===== config.mk =====
export PLATFORM = asap7
export DESIGN_NAME = serial_addsub_unit
export DESIGN_NICKNAME = d
export VERILOG_FILES = /design/src/rtl/serial_addsub_unit.sv
export SDC_FILE = /design/constraint.sdc
export NUM_CORES = 1
export LEC_CHECK = 0
export ABC_AREA = 1
export BUFFER_PORTS_ARGS = -buffer_cell BUFx2_ASAP7_75t_R
export CAP_MARGIN = 10
export CORE_MARGIN = 2.5
export CORE_UTILIZATION = 65
export CORNER = TC
export CTS_BUF_LIST = BUFx4_ASAP7_75t_R BUFx8_ASAP7_75t_R
export DETAILED_ROUTE_END_ITERATION = 7
export PLACE_DENSITY = 0.88
export SLEW_MARGIN = 20
export SYNTH_ARGS = -nofsm -noshare
export SYNTH_HDL_FRONTEND = slang
export SYNTH_SLANG_ARGS = --single-unit

===== constraint.sdc =====
# times in ps, capacitances in fF
create_clock -name clk -period 980 [get_ports clk]
set_clock_uncertainty 20 [all_clocks]
set_input_delay 147 -clock clk [delete_from_list [all_inputs] [get_ports clk]]
set_output_delay 147 -clock clk [all_outputs]
set_load 1 [all_outputs]

===== src/rtl/serial_addsub_unit.sv =====
// Digit-serial adder/subtractor: DIGIT bits per cycle, LSB digit first, valid/ready on both sides.
// Optional macro SERIAL_ADDSUB_CARRY_IN_EN adds a cin port used as the initial carry/borrow.
module serial_addsub_unit #(
    parameter int WIDTH = 32,
    parameter int DIGIT = 4
) (
    input  logic             clk,
    input  logic             rst_n,
    input  logic             start_valid,
    output logic             start_ready,
    input  logic [WIDTH-1:0] op_a,
    input  logic [WIDTH-1:0] op_b,
    input  logic             sub,
`ifdef SERIAL_ADDSUB_CARRY_IN_EN
    input  logic             cin,
`endif
    output logic             res_valid,
    input  logic             res_ready,
    output logic [WIDTH-1:0] result,
    output logic             carry_out,
    output logic             overflow,
    output logic             zero
);

    localparam int N  = WIDTH / DIGIT;
    localparam int CW = (N > 1) ? $clog2(N) : 1;
    localparam logic [CW-1:0] LAST_DIGIT = CW'(N - 1);

    generate
        if ((WIDTH % DIGIT) != 0) begin : gBadParams
            $error("serial_addsub_unit: WIDTH must be a multiple of DIGIT");
        end
    endgenerate

    typedef enum logic [1:0] {
        IDLE = 2'd0,
        RUN  = 2'd1,
        DONE = 2'd2
    } stateT;

    stateT state;
    stateT nextState;

    logic [WIDTH-1:0] opA;
    logic [WIDTH-1:0] opB;
    logic             subOp;
    logic             chainBit;
    logic [CW-1:0]    digitCnt;

    logic [DIGIT-1:0] aDigit;
    logic [DIGIT-1:0] bDigit;
    logic [DIGIT-1:0] digitOut;
    logic             ripple;
    logic             chainNext;
    logic [WIDTH-1:0] nextResult;
    logic             lastDigit;
    logic             overflowNext;
    logic             initChain;

`ifdef SERIAL_ADDSUB_CARRY_IN_EN
    assign initChain = cin;
`else
    assign initChain = 1'b0;
`endif

    assign lastDigit = (digitCnt == LAST_DIGIT);

    always_ff @(posedge clk or negedge rst_n) begin
        if (!rst_n) begin
            state <= IDLE;
        end else begin
            state <= nextState;
        end
    end

    always_comb begin
        nextState   = state;
        start_ready = 1'b0;
        case (state)
            IDLE: begin
                start_ready = 1'b1;
                if (start_valid) begin
                    nextState = RUN;
                end
            end
            RUN: begin
                if (lastDigit) begin
                    nextState = DONE;
                end
            end
            DONE: begin
                if (res_ready) begin
                    nextState = IDLE;
                end
            end
            default: nextState = IDLE;
        endcase
    end

    // Select the active digit, ripple it through DIGIT cells and merge it into the result image.
    always_comb begin
        aDigit     = '0;
        bDigit     = '0;
        digitOut   = '0;
        nextResult = result;
        ripple     = chainBit;
        for (int k = 0; k < N; k++) begin
            if (digitCnt == CW'(k)) begin
                aDigit = opA[k*DIGIT +: DIGIT];
                bDigit = opB[k*DIGIT +: DIGIT];
            end
        end
        for (int j = 0; j < DIGIT; j++) begin
            digitOut[j] = aDigit[j] ^ bDigit[j] ^ ripple;
            if (subOp) begin
                ripple = (~(aDigit[j] ^ bDigit[j]) & ripple) | (~aDigit[j] & bDigit[j]);
            end else begin
                ripple = (aDigit[j] & bDigit[j]) | (ripple & (aDigit[j] ^ bDigit[j]));
            end
        end
        chainNext = ripple;
        for (int k = 0; k < N; k++) begin
            if (digitCnt == CW'(k)) begin
                nextResult[k*DIGIT +: DIGIT] = digitOut;
            end
        end
    end

    always_comb begin
        if (subOp) begin
            overflowNext = (opA[WIDTH-1] != opB[WIDTH-1]) && (nextResult[WIDTH-1] != opA[WIDTH-1]);
        end else begin
            overflowNext = (opA[WIDTH-1] == opB[WIDTH-1]) && (nextResult[WIDTH-1] != opA[WIDTH-1]);
        end
    end

    // Operand latch, digit sequencing and flag capture on the final digit.
    always_ff @(posedge clk or negedge rst_n) begin
        if (!rst_n) begin
            opA       <= '0;
            opB       <= '0;
            subOp     <= 1'b0;
            chainBit  <= 1'b0;
            digitCnt  <= '0;
            result    <= '0;
            carry_out <= 1'b0;
            overflow  <= 1'b0;
            zero      <= 1'b0;
            res_valid <= 1'b0;
        end else begin
            case (state)
                IDLE: begin
                    if (start_valid) begin
                        opA      <= op_a;
                        opB      <= op_b;
                        subOp    <= sub;
                        chainBit <= initChain;
                        digitCnt <= '0;
                    end
                end
                RUN: begin
                    result   <= nextResult;
                    chainBit <= chainNext;
                    if (lastDigit) begin
                        digitCnt  <= '0;
                        carry_out <= chainNext;
                        overflow  <= overflowNext;
                        zero      <= (nextResult == '0);
                        res_valid <= 1'b1;
                    end else begin
                        digitCnt <= digitCnt + CW'(1);
                    end
                end
                DONE: begin
                    if (res_ready) begin
                        res_valid <= 1'b0;
                    end
                end
                default: ;
            endcase
        end
    end

endmodule

-- After elaboration in Yosys (flattened, before gate mapping)
Index checks and enable logic that the tools add are counted.
- register bits after elaboration: 107
- output and inout bits: 37
- $add $sub $neg: 1
- equal/unequal tests: 15
- muxes and demuxes: 42
- bitwise operators: 40
- reduce and logical (&&, ||, !) cells: 12
- operator list (kind ; count):
    $mux 4 ; 24
    $logic_not 32->1 ; 1
    $and 1x1->1 ; 16
    $eq 3x3->1 const B ; 4
    $mux 1 ; 9
    $not 1->1 ; 8
    $or 1x1->1 ; 8
    $xor 1x1->1 ; 8
    $eq 3x2->1 const B ; 2
    $mux 2 ; 3
    $mux 3 ; 2
    $ne 2x2->1 const B ; 3
    $pmux 2 s3 ; 1
    $pmux 3 s2 ; 1
    $reduce_and 2->1 ; 3
    $reduce_and 3->1 ; 2
    $pmux 1 s2 ; 2
    $reduce_bool 2->1 ; 2
    $add 3x1->3 const B ; 1
    $eq 3x1->1 const B ; 1
    $logic_not 3->1 ; 1
    $eq 2x1->1 const B ; 1
    $eq 2x2->1 const B ; 1
    $logic_and 1x1->1 ; 2
    3 further kinds ; 4

-- Logic depth before layout (Yosys ltp)
Gate-level depths: netlist (run 1).
- depth after elaboration: 25
- depth in mapped cells: 20
- depth with buffers taken out: 18

-- Worst setup path before layout (run 1)
OpenSTA, ideal clock, no wires.
- path kind: reg2reg
- start: register digitCnt[1]
- end: register zero
- data arrival time: 414.8 ps
- data required time: 936.7 ps
- setup slack: 521.9 ps
- stages on the path, launching flop included: 20
- path buffers: 2
- cell sequence: DFFASRHQNx1 BUFx12f NOR2x2 NAND2x2 BUFx6f NOR2x2 NOR2x2 NAND2x2 NOR2x2 NAND2x1 AOI21x1 OAI21x1 NAND2x1 XOR2x2 AOI21x1 NOR2x1 NAND2x1 NOR2x1 NAND3x1 OAI21x1
- longest elaborated chain between the ends: 23
- elaborated cells on any way between the ends: 69
- RTL lines (element ; RTL line ; RTL):
    from (decl) ; 48 ; logic [CW-1:0] digitCnt;
    from (signal assigned) ; 171 ; digitCnt <= digitCnt + CW'(1);
    $logic_not 3->1 ; 108, 123 ;
    $mux 4 (8 in a row) ; 108 ; if (digitCnt == CW'(k)) begin
    $xor 1x1->1 ; 114, 116, 118 ;
    $not 1->1 ; 116 ; ripple = (~(aDigit[j] ^ bDigit[j]) & ripple) | (~aDigit[j] & bDigit[j]);
    $and 1x1->1 ; 116 ;
    $or 1x1->1 ; 116 ;
    $mux 1 ; 115 ; if (subOp) begin
    $and 1x1->1, on equally long branches ; 118, 116 ;
    $or 1x1->1, on equally long branches ; 118, 116 ;
    $mux 1 ; 115 ;
    $and 1x1->1, on equally long branches ; 118, 116 ;
    $or 1x1->1, on equally long branches ; 118, 116 ;
    $mux 1 ; 115 ;
    $xor 1x1->1 ; 114 ; digitOut[j] = aDigit[j] ^ bDigit[j] ^ ripple;
    $mux 4 ; 123 ; if (digitCnt == CW'(k)) begin
    $logic_not 32->1 ; 168 ; zero <= (nextResult == '0);
    to (signal assigned) ; 168 ;
    to (decl) ; 22 ; output logic zero
Several ways; a longest one is shown, not always the timed one.
A chain may end at the register's enable or synchronous reset.

-- Worst setup path in the final report (run 1)
- start: register digitCnt[2]
- end: register zero
The elaborated chain is that of the path after synthesis.

==> results of run 1 <==
## cells in the mapped netlist (4+ instances only)
cell	count
NOR2x2	10
AND2x2	17
DFFASRHQNx1	107
BUFx6f	5
AND3x1	4
INVx1	79
OR3x1	20
OA21x2	5
OAI21x1	16
AND4x1	4
OAI22x1	6
NOR2x1	165
AOI21x1	34
XOR2x2	5
BUFx2	24
NOR3x1	14
NAND3x1	25
NAND2x1	42
NAND2x2	12
AO21x1	104
## per-layer routing
layer	GRT usage, %	wire length [um]
M7	0	0
M5	3.278	103
M4	3.123	239
M6	0	0
M2	17.10	692
M3	17.19	1047
## worst paths after layout
kind                                         start                     end  slack [ps]
hold / removal               res_valid$_DFFE_PN0P_   res_valid$_DFFE_PN0P_          37
setup reg to reg           digitCnt[2]$_DFFE_PN0P_        zero$_DFFE_PN0P_         339
max in group asynchronous                    rst_n     opB[10]$_DFFE_PN0P_         719
hold reg to reg              res_valid$_DFFE_PN0P_   res_valid$_DFFE_PN0P_          37
min in group asynchronous                    rst_n  result[15]$_DFFE_PN0P_          72
setup / recovery           digitCnt[2]$_DFFE_PN0P_        zero$_DFFE_PN0P_         339
## cells by family after synthesis
kind of cell | count (synthesis) | share of synthesized area (%)
simple gates | 317 | 32.44
compound gates | 175 | 17.82
xor+xnor | 8 | 1.312
buf+inv | 118 | 7.370
other cells | 1 | 0.04422
flops | 107 | 41.01
## through the flow
| step | std cells | utilization, % |
|---|---|---|
| finish | 1011 | 77.45 |
| global route | 1011 | 77.45 |
| CTS | 1010 | 77.15 |
| detailed placement | 994 | 76.05 |
| global placement | 994 | 76.05 |
| floorplan | 832 | - |
## power groups by stage
| stage | Sequential, mW | Clock, mW | Combinational (mW) |
|---|---|---|---|
| detailed placement | 0.283 | 0 | 0.626 |
| finish | 0.280 | 0.0670 | 0.629 |
| global placement | 0.282 | 0 | 0.614 |
| floorplan | 0.262 | 0 | 0.575 |
| global route | 0.284 | 0.0711 | 0.658 |
| CTS | 0.279 | 0.0677 | 0.627 |
## placed cells by master (no fill, tap or decap), types with 4 or more instances in the layout
master         n
NAND3x1       25
AND3x1         4
DFFASRHQNx1  107
OAI21x1       16
AOI21x1       34
NOR3x1        14
TIEHIx1      107
NAND2x2       12
INVx1         79
AND2x2        17
BUFx4         11
OA21x2         5
AND4x1         4
BUFx2        104
AO21x1       104
NOR2x2        10
BUFx3          4
XOR2x2         5
OR3x1         20
NAND2x1       42
OAI22x1        6
NOR2x1       165
## area by class of cell
cell class	instances	area share, %
multi-input combinational	500	45.23
sequential	107	35.96
timing repair buffer	110	7.549
tie	107	4.149
inverter	83	3.413
tap	88	2.275
clock buffer	12	1.150
clock inverter	4	0.2715
## worst max-delay path, stage by stage, from the launching register on
cell         delay, ps
DFFASRHQNx1        156
BUFx3               62
NOR2x1              63
INVx1               43
OA22x2              37
NAND2x2             15
INVx1               20
NAND3x1             19
NAND2x1             14
AND2x2              27
INVx1               12
NAND3x1             21
NAND2x2             24
AO21x1              35
OR3x1               34
OAI21x1             14
## registers in the layout, indices dropped and copies added, names as in the netlist
name and flops:
state 2, carry_out 1, res_valid 1, digitCnt 3, subOp 1, overflow 1, opA 32, zero 1
opB 32, result 32, chainBit 1
==> impl_metrics.json, run 1 <==
{
  "status": "finished clean",
  "io_buffers": 105,
  "max_slew_margin_pct": 30.54,
  "globalRouteOverflowTotal": 0,
  "pre_cts_ws_ps": 347.6,
  "maxCapViolations": 0,
  "clk_pin_slew_ps": 30,
  "cts_max_level": 3,
  "dpl_cell_area_sq_um": 110.8,
  "wirelength_mm": 2.082,
  "setup_viol": 0,
  "cts_resized": 0,
  "clockBufferDepth": 2,
  "drv_slew": 0,
  "yosys_warnings": 1,
  "post_drt_wl_per_cell_um": 2.059,
  "fin_crit_ps": 640.7,
  "grt_pass1_wl_mm": 3.289,
  "synthFlopType": "DFFASRHQNx1",
  "leakage_nw": 70.61,
  "antenna_cells": 0,
  "critPathKind": "flip-flop to flip-flop",
  "fin_ws_ps": 339.3,
  "syn_inst": 726,
  "critPathArrivalTime_ps": 669,
  "cts_inserted_buffers": 9,
  "firstDrtPassIters": 4,
  "p_seq_share_pct": 28.7,
  "synth_largest_area_cell": "DFFASRHQNx1",
  "r2r_cells": 15,
  "multi_input_area_sq_um": 51.02,
  "vias_per_cell": 6.794,
  "postSynth.asyncResetShare_pct": 100.0,
  "min_path_cells": 1,
  "ys_seq_area_share_pct": 41.01,
  "nets": 987,
  "cts_setup_buffers": 0,
  "peakVddDrop_mv": 2.602,
  "p_int_mw": 0.4869,
  "vias": 6869,
  "hold_class": "flip-flop to flip-flop",
  "switching_share_pct": 50.10,
  "synth_seq_cells": 107,
  "synth_area_per_cell_sq_um": 0.1362,
  "clock_sinks": 107,
  "seqCellArea_sq_um": 40.56,
  "cts_tree": "built",
  "worst_pin_slew_ps": 222.3,
  "cp_max_fo": 20,
  "final_area_sq_um": 112.8,
  "start_util_pct": 67.92,
  "rsz0062_at_grt": "no",
  "dp_hpwl_mm": 1.649,
  "cp-end-kind": "flip-flop",
  "gp_congestion": 0.5986,
  "fin_crit_sh_pct": 65.38,
  "startpoint_type": "flip-flop",
  "die-area_sq_um": 300.5,
  "die_w_um": 17.34,
  "power-per-cell-area_mw_per_mm2": 8653,
  "core_area_sq_um": 145.6,
  "hold_ws_ps": 37.00,
  "hold_viol_final": 0,
  "die_h_um": 17.34,
  "synth.area.top_cells": "DFFASRHQNx1, NOR2x1, AO21x1, NAND3x1, AOI21x1",
  "worstPathRequired_ps": 1009,
  "power_mw": 0.9760,
  "p_comb_share_pct": 64.5,
  "grt_usage_pct": 8.355,
  "drc": 0,
  "clkPwrFrac_pct": 6.9,
  "cts-root-buf": "BUFx4",
  "synth_top_area_share_pct": 41.01,
  "clk_latency_ps": 68,
  "rows": 44,
  "yosysUniqueCellTypes": 38,
  "ant_nets": 0,
  "io-pin-count": 106,
  "final.setup.tns_ps": 0,
  "n_fill_cell": 732,
  "max_freq_mhz": 1561,
  "syn2layout_area_growth_pct": 14.03,
  "synth_area_sq_um": 98.91,
  "drtIter0Drc": 238,
  "hold_buffers": 0,
  "first_global_vias": 6452,
  "power.switching_mw": 0.4890,
  "drive_gt1_share_pct": 20.04,
  "grt_max_degree": 113
}
Note: power is estimated with default switching activity, not from simulation.
==> run 2, diff against run 1 <==
Settings changed: CORE_UTILIZATION 65 to 60, PLACE_DENSITY 0.88 to 0.82.
Clock period 980 ps to 610 ps, I/O delays scaled along.
==> impl_metrics.json, run 2 (synthesis gave the netlist of run 1 again) <==
{
  "antenna_cells": 0,
  "most-common-layout-cells": "NOR2x1, DFFASRHQNx1, TIEHIx1",
  "cp_max_fo": 14,
  "n_fill_cell": 877,
  "cts-root-buf": "BUFx4",
  "ant_nets": 0,
  "drv_slew": 0,
  "peakVddDrop_mv": 4.199,
  "cts_max_level": 3,
  "r2r_slack_ps": 37,
  "worst_pin_slew_ps": 244.5,
  "drive_gt1_share_pct": 20.30,
  "grt_usage_pct": 8.098,
  "cp_top_family": "simple AND/OR/NAND/NOR gates",
  "rr_startpoint": "digitCnt[0]$_DFFE_PN0P_",
  "grt_max_degree": 73,
  "seqCellArea_sq_um": 40.56,
  "hold_ws_ps": 15.03,
  "cp-endpoint": "zero$_DFFE_PN0P_",
  "wirelength_mm": 2.157,
  "clk_pin_slew_ps": 33,
  "path_cells": "NAND2x2 -> NOR2x2 -> NAND2x1 -> NAND2x1 -> NOR2x2 -> NAND3x1 -> AND3x4 -> INVx1 -> NAND2x1 -> XOR2x2 -> AOI21x1 -> NOR2x1 -> NAND2x1 -> NOR2x1 -> NAND3x1 -> OAI21x1",
  "crit_path_frequent_cell": "NAND2x1",
  "post_drt_wl_per_cell_um": 2.119,
  "reg.largest.list": "opA: 32 flops, opB: 32 flops, result: 32 flops",
  "dp_hpwl_mm": 1.720,
  "cp_slowest_stage_delay_ps": 113,
  "startpoint_type": "flip-flop",
  "start_util_pct": 62.23,
  "hold_buffers": 0,
  "vias_per_cell": 6.768,
  "maxCapViolations": 0,
  "max_slew_margin_pct": 23.59,
  "drc": 0,
  "firstDrtPassIters": 4,
  "io_buffers": 105,
  "routed.top_layer": "M5",
  "fin_util_pct": 71.03,
  "clock_sinks": 107,
  "multi_input_area_sq_um": 51.02,
  "worstPathRequired_ps": 641,
  "setup_viol": 0,
  "cts_tree": "built",
  "first_global_vias": 6462,
  "globalRouteOverflowTotal": 0,
  "r2r_cells": 16,
  "die_w_um": 17.84,
  "die_h_um": 17.84,
  "crit_slowest_cell": "DFFASRHQNx1",
  "cp.depth": 16,
  "cp-end-kind": "flip-flop",
  "critPathKind": "flip-flop to flip-flop",
  "clk_latency_ps": 71,
  "nets": 991,
  "final_common_cell": "NOR2x1",
  "hold_class": "primary input to flip-flop",
  "wl_m2_um": 722,
  "leakage_nw": 70.35,
  "max_freq_mhz": 1745,
  "gp_congestion": 0.5943,
  "rsz0062_at_grt": "no",
  "final.setup.tns_ps": 0,
  "die-area_sq_um": 318.2,
  "vias": 6890,
  "reg2reg_to": "zero$_DFFE_PN0P_",
  "status": "finished clean",
  "route.m4.wl_um": 243,
  "cts_resized": 0,
  "drtIter0Drc": 207,
  "fin_crit_sh_pct": 93.94,
  "m3_length_mm": 1.084,
  "power-per-cell-area_mw_per_mm2": 13890,
  "grt_pass1_wl_mm": 3.371,
  "rows": 46,
  "io-pin-count": 106,
  "cts_inserted_buffers": 9,
  "crit_buf_inv": 1,
  "fin_crit_ps": 573.1,
  "syn2layout_area_growth_pct": 14.15,
  "hold_viol_final": 0,
  "clockBufferDepth": 2,
  "setup.worst_path.start": "digitCnt[0]$_DFFE_PN0P_",
  "core_area_sq_um": 159.0,
  "cts_setup_buffers": 0,
  "critPathArrivalTime_ps": 604
}
-- run 2: how the worst min path moves through the flow --
stage,from,endpoint,cells after the start
after floorplan,res_valid$_DFFE_PN0P_,res_valid$_DFFE_PN0P_,1
after global placement,res_valid$_DFFE_PN0P_,res_valid$_DFFE_PN0P_,1
after detailed placement,res_valid$_DFFE_PN0P_,res_valid$_DFFE_PN0P_,1
after CTS,op_a[23],opA[23]$_DFFE_PN0P_,2
after global routing,op_a[13],opA[13]$_DFFE_PN0P_,2
final,op_a[23],opA[23]$_DFFE_PN0P_,2
-- run 2: layout make-up --
type | instances | area share (%)
clock buffer | 9 | 0.8135
multi-input combinational | 500 | 45.18
tap | 92 | 2.376
sequential | 107 | 35.92
timing repair buffer | 114 | 7.593
inverter | 83 | 3.409
tie | 107 | 4.145
clock inverter | 6 | 0.5553
-- run 2: worst register-to-register path: stages, from the launching register on --
cell and delay (ps):
DFFASRHQNx1 113, NAND2x2 69, NOR2x2 62, NAND2x1 34
NAND2x1 19, NOR2x2 20, NAND3x1 17, AND3x4 31
INVx1 15, NAND2x1 15, XOR2x2 48, AOI21x1 19
NOR2x1 18, NAND2x1 13, NOR2x1 17, NAND3x1 12
OAI21x1 13
-- run 2: routing by layer --
metal | vias up | track usage, %
M5 | 0 | 2.688
M3 | 436 | 16.70
M6 | 0 | 0
M4 | 87 | 3.660
M1 | 2618 | -
M7 | - | 0
M2 | 3749 | 16.44
-- run 2: where the power goes --
group / total [mW] / switching [mW] / internal [mW]
Clock: 0.107 / 0.0738 / 0.0332
Combinational: 1.02 / 0.617 / 0.401
Sequential: 0.443 / 0.104 / 0.339
-- run 2: metrics by stage --
step / worst slack [ps] / power [mW] / instances / instance area (sq um)
after floorplan: 151.9 / 1.344 / 832 / 103.5
after global placement: 57.67 / 1.446 / 1003 / 111.4
after detailed placement: 45.20 / 1.465 / 1003 / 111.4
after CTS: 43.31 / 1.570 / 1018 / 112.9
after global routing: 21.39 / 1.628 / 1018 / 112.9
final: 36.95 / 1.568 / 1018 / 112.9
==> run 3, diff against run 2 <==
Settings changed: RECOVER_POWER set to 50.
==> impl_metrics.json, run 3 (synthesis gave the netlist of run 1 again) <==
{
  "status": "complete, but fails checks",
  "violations": "max-slew violations",
  "drc": 0,
  "die-area_sq_um": 318.2,
  "drive_gt1_share_pct": 20.30,
  "grt_max_degree": 73,
  "fin_util_pct": 71.01,
  "most-common-layout-cells": "NOR2x1, DFFASRHQNx1, TIEHIx1, BUFx2, AO21x1",
  "crit_path_frequent_cell": "NAND2x1",
  "hold_buffers": 0,
  "final.setup.tns_ps": 0,
  "io_buffers": 105,
  "dp_hpwl_mm": 1.720,
  "cts_setup_buffers": 0,
  "globalRouteOverflowTotal": 0,
  "cts-root-buf": "BUFx4",
  "drtIter0Drc": 206,
  "post_drt_wl_per_cell_um": 2.119,
  "cp-end-kind": "flip-flop",
  "power-per-cell-area_mw_per_mm2": 13900,
  "rows": 46,
  "die_w_um": 17.84,
  "critPathArrivalTime_ps": 605,
  "vias_per_cell": 6.758,
  "clk_pin_slew_ps": 33,
  "cp_max_fo": 14,
  "final_common_cell": "NOR2x1",
  "clk_latency_ps": 71,
  "firstDrtPassIters": 4,
  "hold_class": "primary input to flip-flop",
  "syn2layout_area_growth_pct": 14.11,
  "worstPathRequired_ps": 641,
  "wirelength_mm": 2.157,
  "cts_tree": "built",
  "antenna_cells": 0,
  "nets": 991,
  "cp_slowest_stage_delay_ps": 113,
  "m3_length_mm": 1.083,
  "critPathKind": "flip-flop to flip-flop",
  "ant_nets": 0,
  "wl_m2_um": 724,
  "seqCellArea_sq_um": 40.56,
  "max_freq_mhz": 1743,
  "clock_sinks": 107,
  "clockBufferDepth": 2,
  "startpoint_type": "flip-flop",
  "hold_viol_final": 0,
  "fin_crit_ps": 573.7,
  "first_global_vias": 6462,
  "rsz0062_at_grt": "no",
  "cts_inserted_buffers": 9,
  "io-pin-count": 106,
  "grt_usage_pct": 8.098,
  "multi_input_area_sq_um": 51.02,
  "reg.largest.list": "opA: 32 flops, opB: 32 flops, result: 32 flops",
  "leakage_nw": 70.25,
  "power_mw": 1.568,
  "route.m4.wl_um": 241,
  "path_cells": "NAND2x2 -> NOR2x2 -> NAND2x1 -> NAND2x1 -> NOR2x2 -> NAND3x1 -> AND3x4 -> INVx1 -> NAND2x1 -> XOR2x2 -> AOI21x1 -> NOR2x1 -> NAND2x1 -> NOR2x1 -> NAND3x1 -> OAI21x1",
  "setup_viol": 0,
  "gp_congestion": 0.5943,
  "peakVddDrop_mv": 4.199,
  "crit_slowest_cell": "DFFASRHQNx1",
  "die_h_um": 17.84,
  "worst_pin_slew_ps": 337.3,
  "grt_pass1_wl_mm": 3.371,
  "core_area_sq_um": 159.0,
  "vias": 6880,
  "start_util_pct": 62.23,
  "cts_resized": 0,
  "n_fill_cell": 877,
  "pre_cts_ws_ps": 45.20,
  "fin_crit_sh_pct": 94.05,
  "fin_ws_ps": 36.29,
  "drv_slew": 65,
  "max_slew_margin_pct": -5.413,
  "maxCapViolations": 0,
  "cts_max_level": 3
}
==> run 3: per-stage QoR <==
step                hold WS [ps]  std cells  cell area, sq um
global placement           37.26       1003             111.4
finish                     15.05       1018             112.9
detailed placement         38.93       1003             111.4
global route               9.292       1018             112.9
floorplan                  35.13        832             103.5
CTS                        14.65       1018             112.9
==> run 3: worst max-delay path: cells and delay by family, from the launching register on <==
kind            cells  cell delay [ps]
simple gates       12              322
xor+xnor            1               48
buf+inv             1               15
flops               1              113
compound gates      2               30
==> run 3: path summary, 6_finish.rpt <==
check / from / endpoint / slack (ps) / depth (start not counted)
min in group asynchronous: rst_n / result[31]$_DFFE_PN0P_ / 57 / 1
max in group asynchronous: rst_n / opB[3]$_DFFE_PN0P_ / 327 / 2
worst max-delay path: digitCnt[0]$_DFFE_PN0P_ / zero$_DFFE_PN0P_ / 36 / 16
worst min register to register: res_valid$_DFFE_PN0P_ / res_valid$_DFFE_PN0P_ / 37 / 1
worst max register to register: digitCnt[0]$_DFFE_PN0P_ / zero$_DFFE_PN0P_ / 36 / 16
worst min-delay path: op_a[23] / opA[23]$_DFFE_PN0P_ / 15 / 2
==> run 3: area by class of cell <==
type | instances | area share, %
clock buffer | 9 | 0.8138
clock inverter | 6 | 0.5555
inverter | 83 | 3.410
multi-input combinational | 500 | 45.20
sequential | 107 | 35.94
tap | 92 | 2.377
tie | 107 | 4.147
timing repair buffer | 114 | 7.557
==> run 3: routing by layer <==
metal  part of all wire (%)  GRT usage, %
M7                        0             0
M3                       50         16.70
M6                        0             0
M5                      5.0         2.688
M4                       11         3.660
M2                       34         16.44
==> run 3: power by group <==
group | leakage (nW) | internal (mW) | switching, mW
Sequential | 18.1 | 0.339 | 0.104
Combinational | 50.3 | 0.401 | 0.617
Clock | 1.87 | 0.0332 | 0.0737
Total | 70.3 | 0.773 | 0.795
